<file path="src/rtl/flash_mux_pkg.sv">
// rtl/flash_mux_pkg.sv - shared state type, idle level and select-width helper for the flash MISO mux
package flash_mux_pkg;

   typedef enum logic [0:0] {
      ST_IDLE   = 1'b0,
      ST_ACTIVE = 1'b1
   } flash_state_e;

   // Level a floating MISO line settles to through the board pull-up.
   localparam logic FLASH_IDLE_LEVEL = 1'b1;

   function automatic int sel_width(input int num_flash);
      return (num_flash <= 2) ? 1 : $clog2(num_flash);
   endfunction

endpackage

</file>
<file path="src/rtl/flash_sel_lock.sv">
// rtl/flash_sel_lock.sv - per-transaction select lock: FSM, lock register, range check and sticky sel_err
module flash_sel_lock
   import flash_mux_pkg::*;
#(
   parameter int NUM_FLASH = 2,
   parameter int SEL_W     = sel_width(NUM_FLASH)
) (
   input  logic             clk,
   input  logic             rst_n,
   input  logic             h_cs_n,
   input  logic [SEL_W-1:0] flash_select,
   input  logic             err_clr,
   output logic [SEL_W-1:0] lock_sel,
   output logic             lock_valid,
   output logic             busy,
   output logic             sel_err
);

   localparam logic [SEL_W:0] NUM_FLASH_V = (SEL_W + 1)'(NUM_FLASH);

   flash_state_e     state_q, state_d;
   logic [SEL_W-1:0] lock_q, lock_d;
   logic             valid_q, valid_d;
   logic             armed_q, armed_d;
   logic             err_q, err_d;
   logic             sel_in_range;
   logic             start;
   logic             mismatch;
   logic             err_set;

   assign sel_in_range = ({1'b0, flash_select} < NUM_FLASH_V);

   // A chip select still low when reset releases belongs to the aborted
   // transaction; a high sample must be seen before the next lock.
   assign start    = (state_q == ST_IDLE) && armed_q && !h_cs_n;
   assign mismatch = (state_q == ST_ACTIVE) && (flash_select != lock_q);
   assign err_set  = (start && !sel_in_range) || mismatch;

   always_comb begin
      state_d = state_q;
      lock_d  = lock_q;
      valid_d = valid_q;
      armed_d = armed_q | h_cs_n;
      case (state_q)
         ST_IDLE: begin
            if (start) begin
               state_d = ST_ACTIVE;
               lock_d  = flash_select;
               valid_d = sel_in_range;
            end
         end
         ST_ACTIVE: begin
            if (h_cs_n) begin
               state_d = ST_IDLE;
            end
         end
         default: state_d = ST_IDLE;
      endcase
      err_d = err_set ? 1'b1 : (err_clr ? 1'b0 : err_q);
   end

   always_ff @(posedge clk or negedge rst_n) begin
      if (!rst_n) begin
         state_q <= ST_IDLE;
         lock_q  <= '0;
         valid_q <= 1'b0;
         armed_q <= 1'b0;
         err_q   <= 1'b0;
      end else begin
         state_q <= state_d;
         lock_q  <= lock_d;
         valid_q <= valid_d;
         armed_q <= armed_d;
         err_q   <= err_d;
      end
   end

   assign lock_sel   = lock_q;
   assign lock_valid = valid_q;
   assign busy       = (state_q == ST_ACTIVE);
   assign sel_err    = err_q;

endmodule

</file>
<file path="src/rtl/flash_miso_mux_n.sv">
// rtl/flash_miso_mux_n.sv - host MISO lane mux over NUM_FLASH flashes
// FLASH_MUX_PIPE_EN adds an output register on h_miso.
module flash_miso_mux_n
   import flash_mux_pkg::*;
#(
   parameter int NUM_FLASH = 2,
   parameter int DATA_W    = 1,
   parameter int SEL_W     = sel_width(NUM_FLASH)
) (
   input  logic                        clk,
   input  logic                        rst_n,
   input  logic [NUM_FLASH*DATA_W-1:0] f_miso,
   input  logic                        h_cs_n,
   input  logic [SEL_W-1:0]            flash_select,
   input  logic                        err_clr,
   output logic [DATA_W-1:0]           h_miso,
   output logic [SEL_W-1:0]            active_sel,
   output logic                        busy,
   output logic                        sel_err
);

   localparam logic [DATA_W-1:0] IDLE_WORD = {DATA_W{FLASH_IDLE_LEVEL}};

   logic [SEL_W-1:0]  lock_sel;
   logic              lock_valid;
   logic [DATA_W-1:0] mux_data;

   flash_sel_lock #(
      .NUM_FLASH (NUM_FLASH),
      .SEL_W     (SEL_W)
   ) u_sel_lock (
      .clk          (clk),
      .rst_n        (rst_n),
      .h_cs_n       (h_cs_n),
      .flash_select (flash_select),
      .err_clr      (err_clr),
      .lock_sel     (lock_sel),
      .lock_valid   (lock_valid),
      .busy         (busy),
      .sel_err      (sel_err)
   );

   // An out-of-range lock never matches a lane, so it leaves the idle level.
   always_comb begin
      mux_data = IDLE_WORD;
      if (busy && lock_valid) begin
         for (int i = 0; i < NUM_FLASH; i++) begin
            if (lock_sel == SEL_W'(i)) begin
               mux_data = f_miso[i*DATA_W +: DATA_W];
            end
         end
      end
   end

`ifdef FLASH_MUX_PIPE_EN
   logic [DATA_W-1:0] h_miso_q, h_miso_d;

   assign h_miso_d = mux_data;

   always_ff @(posedge clk or negedge rst_n) begin
      if (!rst_n) begin
         h_miso_q <= IDLE_WORD;
      end else begin
         h_miso_q <= h_miso_d;
      end
   end

   assign h_miso = h_miso_q;
`else
   assign h_miso = mux_data;
`endif

   assign active_sel = lock_sel;

endmodule

</file>
<file path="config.mk">
export PLATFORM = asap7
export DESIGN_NAME = flash_miso_mux_n
export DESIGN_NICKNAME = d
export VERILOG_FILES = /design/src/rtl/flash_mux_pkg.sv /design/src/rtl/flash_sel_lock.sv /design/src/rtl/flash_miso_mux_n.sv
export SDC_FILE = /design/constraint.sdc
export NUM_CORES = 1
export LEC_CHECK = 0
export BUFFER_PORTS_ARGS = -buffer_cell BUFx2_ASAP7_75t_R
export CAP_MARGIN = 20
export CORE_AREA = 1 1 5.1 5.3
export CORNER = BC
export CTS_BUF_LIST = BUFx4_ASAP7_75t_R BUFx8_ASAP7_75t_R BUFx16f_ASAP7_75t_R
export DETAILED_ROUTE_END_ITERATION = 10
export DIE_AREA = 0 0 6.1 6.3
export SYNTH_ARGS = -nofsm -noshare
export SYNTH_HDL_FRONTEND = slang
export SYNTH_SLANG_ARGS = --single-unit
</file>
<file path="constraint.sdc">
# times in ps, capacitances in fF
create_clock -name clk -period 130 [get_ports clk]
set_clock_uncertainty 20 [all_clocks]
set_input_delay 6.5 -clock clk [delete_from_list [all_inputs] [get_ports clk]]
set_output_delay 6.5 -clock clk [all_outputs]
set_load 2 [all_outputs]
</file>
# Word-level counts from Yosys, hierarchy flattened
# Index checks and enable logic that the tools add are counted.
word_totals:
  output_inout_bits: 4
  regBits: 5
  wordCells: 22
  in_bits: 7
classes:
  bitwise_logic: 2
  eq_ne: 1
  muxes: 7
  n_reduce_logical: 7
ops:
  columns: ["cell", "count"]
  rows:
  - ["two-way mux 1 bit", 6]
  - ["logical AND 1 bit", 4]
  - ["case mux 1 bit (2 select lines)", 1]
  - ["AND reduction 2 bit", 1]
  - ["nonzero test 2 bit", 1]
  - ["logical NOT 1 bit", 1]
  - ["inequality test 1 bit", 1]
  - ["inverter 1 bit", 1]
  - ["bitwise OR 1 bit", 1]

# Logic depth before layout (Yosys ltp)
# Gate-level depths: netlist (run 1).
depth:
  word_depth: 5
  mapped_depth: 3
  mapped_depth_nobuf: 3

# Cells and area by module
# A second synthesis (run 1) with hierarchy kept.
hier_totals:
  cells_unflattened: 24
  hier_area_um2: 3.645
modules_own_cells:
  columns: ["module", "seq_area_each_um2", "cells_each", "instances", "area_each_um2"]
  rows:
  - ["flash_sel_lock", 1.895, 20, 1, 3.135]
  - ["flash_miso_mux_n", 0.000, 4, 1, 0.510]

# Worst setup path before layout (run 1)
# No wires, ideal clock.
synth_path:
  path_kind: "flip-flop to output port"
  from: "register u_sel_lock.lock_q, in the netlist u_sel_lock.lock_sel"
  to: "output port h_miso"
  t_arrival_ps: 103.7
  path_stages_with_launch: 4
  slack_ps: -0.2
  t_required_ps: 103.5
  n_path_buf: 0
  path_cell_list: "DFFASRHQNx1 AND2x2 AO21x1 OR3x1"
synth_via:
  elab_chain_cells: 2
synth_lines:
  columns: ["element", "line", "rtl"]
  rows:
  - ["from (decl)", "flash_sel_lock.sv:22", "logic [SEL_W-1:0] lock_q, lock_d;"]
  - ["from (signal assigned)", "flash_sel_lock.sv:71", "lock_q <= lock_d;"]
  - ["two-way mux 1 bit", "flash_miso_mux_n.sv:48", "if (lock_sel == SEL_W'(i)) begin"]
  - ["two-way mux 1 bit", "flash_miso_mux_n.sv:46", "if (busy && lock_valid) begin"]
  - ["to (decl)", "flash_miso_mux_n.sv:16", "output logic [DATA_W-1:0] h_miso,"]
# Every way passes these cells.

# Worst setup path in the final report (run 1)
# Ends and elaborated chain as after synthesis.

==> results of run 1 <==
==> repair_timing <==
action	4_1_cts	5_1_grt
setup buffers	1	3
resized for setup	6	1
hold buffers	15	0
endpoints found under the setup margin	5	8
endpoints found under the hold margin	10	0
pin swaps	3	2
==> metal layers <==
metal | vias up | GRT usage (%)
M1 | 143 | -
M2 | 191 | 5.69
M3 | 24 | 5.04
M4 | 4 | 3.21
M5 | 0 | 1.52
M6 | 0 | 0
M7 | - | 0
==> kinds of logic after synthesis <==
logic type | Yosys count
AO/OA/AOI/OAI | 4
XOR/XNOR | 1
buffers and inverters | 5
flip-flops | 5
other | 1
AND/OR/NAND/NOR | 6
==> metrics by stage <==
stage,area [µm²],std cells
2_1_floorplan,3.51,26
3_3_place_gp,5.47,70
3_5_place_dp,5.47,70
4_1_cts,7.19,89
5_1_grt,7.46,92
6_report,7.46,92
==> worst max-delay path by stage <==
stage	startpoint	end	slack [ps]	depth (start not counted)
3_3_place_gp	u_sel_lock.lock_sel$_DFFE_PN0P_	h_miso	-6	5
5_1_grt	u_sel_lock.lock_sel$_DFFE_PN0P_	h_miso	-46	5
3_5_place_dp	u_sel_lock.lock_sel$_DFFE_PN0P_	h_miso	-6	5
4_1_cts	u_sel_lock.lock_sel$_DFFE_PN0P_	h_miso	-40	5
6_report	u_sel_lock.lock_sel$_DFFE_PN0P_	h_miso	-40	5
2_1_floorplan	u_sel_lock.lock_sel$_DFFE_PN0P_	h_miso	-0.2	3
==> power groups by stage <==
stage                     registers (mW)  logic, mW  clock network, mW
after floorplan                   0.0579     0.0202                  0
after global placement            0.0572     0.0411                  0
after detailed placement          0.0573     0.0412                  0
after CTS                         0.0565     0.0557             0.0976
after global routing              0.0567     0.0617              0.102
final                             0.0564     0.0593             0.0961
==> synthesized netlist by cell type <==
cell type / count
DFFASRHQNx1: 5
INVx1: 3
NAND2x1: 2
OR3x1: 2
AND2x2: 1
AND4x1: 1
AO21x1: 1
AO21x2: 1
INVx2: 1
INVx3: 1
OA21x2: 1
OAI22x1: 1
TIEHIx1: 1
XOR2x2: 1
==> flip-flops by register name, summed over array words and instances (netlist names) <==
signal / cells
u_sel_lock.armed_q: 1
u_sel_lock.busy: 1
u_sel_lock.lock_sel: 1
u_sel_lock.lock_valid: 1
u_sel_lock.sel_err: 1
==> placed cells by master, fill, tap and decap left out <==
master / synthesis / layout
INVx1: 3 / 3
XOR2x2: 1 / 1
TIEHIx1: 1 / 5
NAND2x1: 2 / 2
AO21x2: 1 / 1
BUFx3: 0 / 8
INVx2: 1 / 1
BUFx6f: 0 / 3
INVx3: 1 / 1
BUFx2: 0 / 21
AND2x2: 1 / 1
OR3x1: 2 / 2
AO21x1: 1 / 1
DFFASRHQNx1: 5 / 5
OA21x2: 1 / 1
BUFx4: 0 / 4
AND4x1: 1 / 1
OAI22x1: 1 / 1
==> cell type report <==
class | instances | area, µm²
fillers | 91 | 8.94
repair buffers | 32 | 2.67
flip-flops and latches | 5 | 1.90
multi-input cells | 11 | 1.14
well taps | 30 | 0.875
clock buffers | 4 | 0.408
inverters | 5 | 0.262
tie cells | 5 | 0.219
==> worst reg2reg max path, stage delays in order (launching register included) <==
cell and delay (ps):
DFFASRHQNx1 53, INVx3 11, BUFx3 13, OR3x1 14, AO21x2 17
==> impl_metrics.toml, run 1 <==
[cts]
numCtsBuffers = 3
clockRootBuffer = "BUFx4"
htree_levels = 1
path_clk_slew_ps = 8
cts_buffer_depth = 2
cts_tree = "done"
cts.sinks = 5
insertion_delay_ps = 33

[pwr]
power.switching_uw = 47.8
p_clk_share_pct = 45.4
p_int_uw = 164
ir_worst_vdd_uv = 5230
p_leak_nw = 3.81
p_comb_share_pct = 28.0
power_uw = 212
pwr-share-seq_pct = 26.6
p_per_area_mw_per_mm2 = 28400
swShare_pct = 22.6

[min_path]
min-delay-start = "flash_select"
hold_end = "u_sel_lock.sel_err$_DFFE_PN0P_"
min-delay-path-class = "primary input to register"
hold_path_depth = 5

[drt]
wirelength_um = 82
top_layer_used = "M5"
drtPass1Iterations = 1
dr_wl_m3_um = 34
via_per_inst = 3.93
wl_m4_um = 13
vias = 362
wl_per_cell_um = 0.891
wl_m2_um = 31
drcViolationCount = 0
drtIter0Drc = 0
route.antenna.remaining_nets = 0

[global_routing]
grt_first_pass_wirelength_um = 139
first_global_vias = 330
grt_start_max_net_pins = 6
grt-ovfl-total = 0
grt_util_all_layers_pct = 3.06

[synthesis]
syn_area_um2 = 3.34
yosys_warnings = 1
synth-seq-area-share_pct = 56.8
synth_comb_area_leader = "simple AND/OR/NAND/NOR gates"
yosysTopAreaCell = "DFFASRHQNx1"
synth_top_area_share_pct = 56.8
avgSynthCellArea_um2 = 0.152
synth_area_leaders = "DFFASRHQNx1 (57%), NAND2x1 (5.2%), OR3x1 (5.2%), XOR2x2 (4.8%), OAI22x1 (4.4%)"
synth_xor_area_share_pct = 4.80
netlist_instances = 22
synth_simple_gate_area_share_pct = 16.2
synth_compound_area_share_pct = 13.1
yosysUniqueCellTypes = 14
synth-adder-area-share_pct = 0
synth_seq_cells = 5

[floorplan]
num_rows = 15
core_area_um2 = 16.4
die_w_um = 6.10
start_util_pct = 20.4
die-area_um2 = 38.4
die_height_um = 6.30
ios = 11

[timing]
grt_setup_unrepaired = "yes"
whs_ps = 0.819
maxSlewViolCount = 0
fin_crit_ps = 170
finalCritPeriodShare_pct = 131
setup_tns_ps = -102
relSlewSlack_pct = 88.0
setup_viol = 6
fmaxAchievable_mhz = 5880
worst_slew_pin_slew_ps = 38.2
hold_viol = 0
setup_slack_ps = -40.0

[placement]
dp_slack_ps = -6.11
hpwl_um = 51.1
place.gp.congestion = 0.467
portBuffers = 10

[worst_setup_path]
r2r_slack_ps = -11
cp_slowest_cell = "DFFASRHQNx1"
crit_top_cell = "BUFx3"
path_delay_family = "flip-flops"
regToRegStartpoint = "u_sel_lock.busy$_DFF_PN0_"
path_max_fanout = 2
worstSetupEndpointType = "output pin"
slowest_delay_ps = 41
start_kind = "register"
crit_buf_inv = 3
cp.arrival_ps = 143
timing.rr.end = "u_sel_lock.lock_sel$_DFFE_PN0P_"
criticalPathCategory = "register to output pin"
worstPathRequired_ps = 104
r2r_cells = 4
crit_path_cell_trace = "BUFx3 > INVx2 > AO21x1 > OR3x1 > BUFx3"

[layout]
postLayoutCoreUtil_pct = 45.5
layout-drive-gt1-share_pct = 67.7
areaGrowthSynthToFinish_pct = 124
nNetsFinal = 70
antenna_cells = 0

[outcome]
violations = "setup timing"
status = "complete, but fails checks"

[flow_run]
drv_cap = 0
No activity file was read; power rests on OpenSTA's default activity.
==> run 2: changes to the inputs <==
MAX_ROUTING_LAYER = M5   (was not set)
==> impl_metrics.toml, run 2 (synthesis gave the netlist of run 1 again) <==
[min_path]
hold_path_depth = 6
min-delay-start = "err_clr"
min-delay-path-class = "primary input to register"

[worst_setup_path]
worstPathRequired_ps = 104
regToRegStartpoint = "u_sel_lock.lock_sel$_DFFE_PN0P_"
r2r_cells = 4
criticalPathCategory = "register to output pin"
r2r_slack_ps = -4
start_kind = "register"
timing.rr.end = "u_sel_lock.sel_err$_DFFE_PN0P_"
endpoint = "h_miso"
startpoint = "u_sel_lock.lock_sel$_DFFE_PN0P_"
path_max_fanout = 2
worstSetupEndpointType = "output pin"
cp.arrival_ps = 144

[drt]
via_per_inst = 3.79
vias = 345
drtIter0Drc = 0
drcViolationCount = 0
wl_per_cell_um = 0.901
drtPass1Iterations = 1
route.antenna.remaining_nets = 0
wirelength_um = 82

[cts]
clockRootBuffer = "BUFx4"
path_clk_slew_ps = 8
cts.sinks = 5
cts_buffer_depth = 2
cts_tree = "done"
insertion_delay_ps = 33
numCtsBuffers = 3
htree_levels = 1

[floorplan]
die-area_um2 = 38.4
die_height_um = 6.30
core_area_um2 = 16.4
die_w_um = 6.10
ios = 11
start_util_pct = 20.4
num_rows = 15

[timing]
relSlewSlack_pct = 88.2
worst_slew_pin_slew_ps = 37.8
setup_tns_ps = -81.5
setup_viol = 4
maxSlewViolCount = 0
finalCritPeriodShare_pct = 131
setup_slack_ps = -40.7
fmaxAchievable_mhz = 5860
grt_setup_unrepaired = "yes"
fin_crit_ps = 171
hold_viol = 0

[placement]
hpwl_um = 56.1
portBuffers = 10
place_area_um2 = 5.47
place.gp.congestion = 0.507
dp.cells = 70

[global_routing]
grt-ovfl-total = 0
top_usage_layer = "M3"
grt_start_max_net_pins = 6
grt_util_all_layers_pct = 3.91
grt_first_pass_wirelength_um = 135
grtUsagem3_pct = 5.61
use_m4_pct = 2.29
m2_usage_pct = 4.86
first_global_vias = 360

[layout]
layoutNonFillerInstCount = 91
areaGrowthSynthToFinish_pct = 121
final_cell_mix = "BUFx2 (22), BUFx3 (6), DFFASRHQNx1 (5), TIEHIx1 (5), BUFx4 (4)"
seqCellArea_um2 = 1.90
final_common_cell = "BUFx2"
fillCellCount = 102
final_design_area_no_fill_um2 = 7.36
antenna_cells = 0
nNetsFinal = 69
layout-drive-gt1-share_pct = 67.2
multi_input_area_um2 = 1.14

[flow_run]
drv_cap = 0

[pwr]
power_uw = 211
p_per_area_mw_per_mm2 = 28600
p_leak_nw = 3.73
ir_worst_vdd_uv = 4670

[outcome]
violations = "setup timing"
status = "complete, but fails checks"
run 2: layout make-up:
cell class,count,share of cell area [%]
inverter,5,3.56
tie,5,2.97
multi-input combinational,11,15.4
sequential,5,25.7
timing repair buffer,31,34.9
tap,30,11.9
clock buffer,4,5.54
run 2: worst min-delay path by stage:
stage                                      to  slack [ps]
5_1_grt        u_sel_lock.sel_err$_DFFE_PN0P_           4
2_1_floorplan    u_sel_lock.armed_q$_DFF_PN0_         -30
4_1_cts        u_sel_lock.sel_err$_DFFE_PN0P_           3
6_report       u_sel_lock.sel_err$_DFFE_PN0P_           4
3_3_place_gp     u_sel_lock.armed_q$_DFF_PN0_         -13
3_5_place_dp     u_sel_lock.armed_q$_DFF_PN0_         -12
run 2: critical path, stage by stage, from the launching register on:
cell         delay (ps)
DFFASRHQNx1          41
BUFx3                16
INVx2                 5
AO21x1               14
OR3x1                20
BUFx3                14
run 2: stage by stage:
stage               utilization (%)  hold slack, ps  setup WS [ps]
global placement               33.3           -12.7          -5.36
floorplan                         -           -30.4         -0.171
detailed placement             33.3           -11.7          -6.47
global route                   44.9            3.70          -45.7
finish                         44.9            3.69          -40.7
CTS                            44.3            3.24          -40.1
run 2: layer usage:
metal	vias up	routed length, µm
M1	141	-
M5	0	3
M3	18	38
M4	4	11
M2	182	29
M6	0	0
M7	-	0
run 2: what timing repair did:
action,in CTS,in global routing
hold buffers,16,0
gates resized for setup,6,1
setup buffers,2,1
gates cloned,0,0
setup endpoints to repair,4,7
endpoints found under the hold margin,10,0
pin swaps,2,0
run 2: power by group:
part / switching (mW) / leakage (nW) / internal, mW
Clock: 0.0237 / 0.304 / 0.0726
Sequential: 0.00328 / 0.610 / 0.0530
Combinational: 0.0208 / 2.81 / 0.0374
==> run 3: changes to the inputs <==
SETUP_SLACK_MARGIN = 5.0   (was not set)
==> impl_metrics.toml, run 3 (synthesis gave the netlist of run 1 again) <==
[outcome]
status = "complete, but fails checks"
violations = "setup timing"

[timing]
maxSlewViolCount = 0
whs_ps = 3.63
worst_slew_pin_slew_ps = 38.5
setup_viol = 4
setup_slack_ps = -40.5
fin_crit_ps = 170
fmaxAchievable_mhz = 5870
setup_tns_ps = -81.5
relSlewSlack_pct = 88.0
finalCritPeriodShare_pct = 131
hold_viol = 0
grt_setup_unrepaired = "yes"

[floorplan]
ios = 11
start_util_pct = 20.4
num_rows = 15
die_w_um = 6.10
die-area_um2 = 38.4
die_height_um = 6.30
core_area_um2 = 16.4

[cts]
path_clk_slew_ps = 8
cts_buffer_depth = 2
cts.sinks = 5
numCtsBuffers = 3
insertion_delay_ps = 33
cts_tree = "done"
htree_levels = 1
clockRootBuffer = "BUFx4"

[global_routing]
first_global_vias = 388
grt_start_max_net_pins = 6
grt-ovfl-total = 0
grt_first_pass_wirelength_um = 144
grt_util_all_layers_pct = 4.18

[worst_setup_path]
worstPathRequired_ps = 104
worstSetupEndpointType = "output pin"
criticalPathCategory = "register to output pin"
path_max_fanout = 2
start_kind = "register"
cp.arrival_ps = 144

[placement]
portBuffers = 10
hpwl_um = 54
place.gp.congestion = 0.509
place_area_um2 = 5.47

[layout]
layout-drive-gt1-share_pct = 68.3
antenna_cells = 0
fillCellCount = 78
final_common_cell = "BUFx2"
nNetsFinal = 71
final_cell_mix = "BUFx2 (22), BUFx3 (8), DFFASRHQNx1 (5), TIEHIx1 (5), BUFx4 (4)"
final_design_area_no_fill_um2 = 7.54
areaGrowthSynthToFinish_pct = 126

[drt]
route.antenna.remaining_nets = 0
vias = 340
wl_m2_um = 27
dr_wl_m3_um = 46
drtIter0Drc = 4
wl_m4_um = 11
drcViolationCount = 0
drtPass1Iterations = 4
wl_per_cell_um = 0.946
via_per_inst = 3.66
wirelength_um = 88

[pwr]
power.switching_uw = 49.4
p_leak_nw = 3.87
p_clk_share_pct = 44.4
ir_worst_vdd_uv = 6590
p_comb_share_pct = 29.8
swShare_pct = 22.8
power_uw = 217
p_int_uw = 168
p_per_area_mw_per_mm2 = 28800
pwr-share-seq_pct = 25.8

[min_path]
min-delay-path-class = "primary input to register"

[flow_run]
drv_cap = 0
==> run 3: final cells by class <==
cell class | instances | area, µm² | share of cell area, %
timing repair buffer | 33 | 2.74 | 36.4
sequential | 5 | 1.90 | 25.1
multi-input combinational | 11 | 1.14 | 15.1
tap | 30 | 0.875 | 11.6
clock buffer | 4 | 0.408 | 5.42
inverter | 5 | 0.262 | 3.48
tie | 5 | 0.219 | 2.90
==> run 3: worst max-delay path: stages, from the launching register on <==
cell and delay, ps:
DFFASRHQNx1 41, BUFx3 16, INVx2 5, AO21x1 14
OR3x1 20, BUFx3 14
==> run 3: power by group through the flow <==
stage / Sequential, mW / Combinational [mW] / Clock [mW]
4_1_cts: 0.0561 / 0.0597 / 0.0976
3_5_place_dp: 0.0573 / 0.0413 / 0
5_1_grt: 0.0562 / 0.0673 / 0.100
3_3_place_gp: 0.0572 / 0.0411 / 0
2_1_floorplan: 0.0579 / 0.0202 / 0
6_report: 0.0560 / 0.0648 / 0.0965
==> run 3: metal layers <==
| layer | global-route usage, % | share of wire, % | up-vias |
|---|---|---|---|
| M2 | 4.84 | 31 | 168 |
| M3 | 6.67 | 52 | 20 |
| M4 | 2.98 | 13 | 7 |
| M7 | - | 0 | - |
| M6 | - | 0 | 0 |
| M1 | - | - | 145 |
| M5 | 1.31 | 2.3 | 0 |
==> run 3: worst paths after layout <==
kind	from	to	slack (ps)	depth (start not counted)
max	u_sel_lock.lock_sel$_DFFE_PN0P_	h_miso	-40	5
max reg2reg	u_sel_lock.lock_sel$_DFFE_PN0P_	u_sel_lock.sel_err$_DFFE_PN0P_	-3	4
max in group asynchronous	rst_n	u_sel_lock.sel_err$_DFFE_PN0P_	73	6
min reg2reg	u_sel_lock.lock_valid$_DFFE_PN0P_	u_sel_lock.lock_valid$_DFFE_PN0P_	18	1
min	err_clr	u_sel_lock.sel_err$_DFFE_PN0P_	4	6
min in group asynchronous	rst_n	u_sel_lock.armed_q$_DFF_PN0_	5	6
==> run 3: per-stage QoR <==
stage	util (%)	instances	setup WS [ps]
2_1_floorplan	-	26	-0.171
3_3_place_gp	33.3	70	-6.09
3_5_place_dp	33.3	70	-6.96
4_1_cts	44.8	91	-41.1
5_1_grt	46.0	93	-44.1
6_report	46.0	93	-40.5
==> run 3: timing repair <==
item / 4_1_cts / 5_1_grt
endpoints found under the setup margin: 8 / 8
hold buffers: 16 / 0
gates resized for setup: 7 / 1
pin swaps: 4 / 1
endpoints found under the hold margin: 10 / 0
setup buffers: 3 / 2
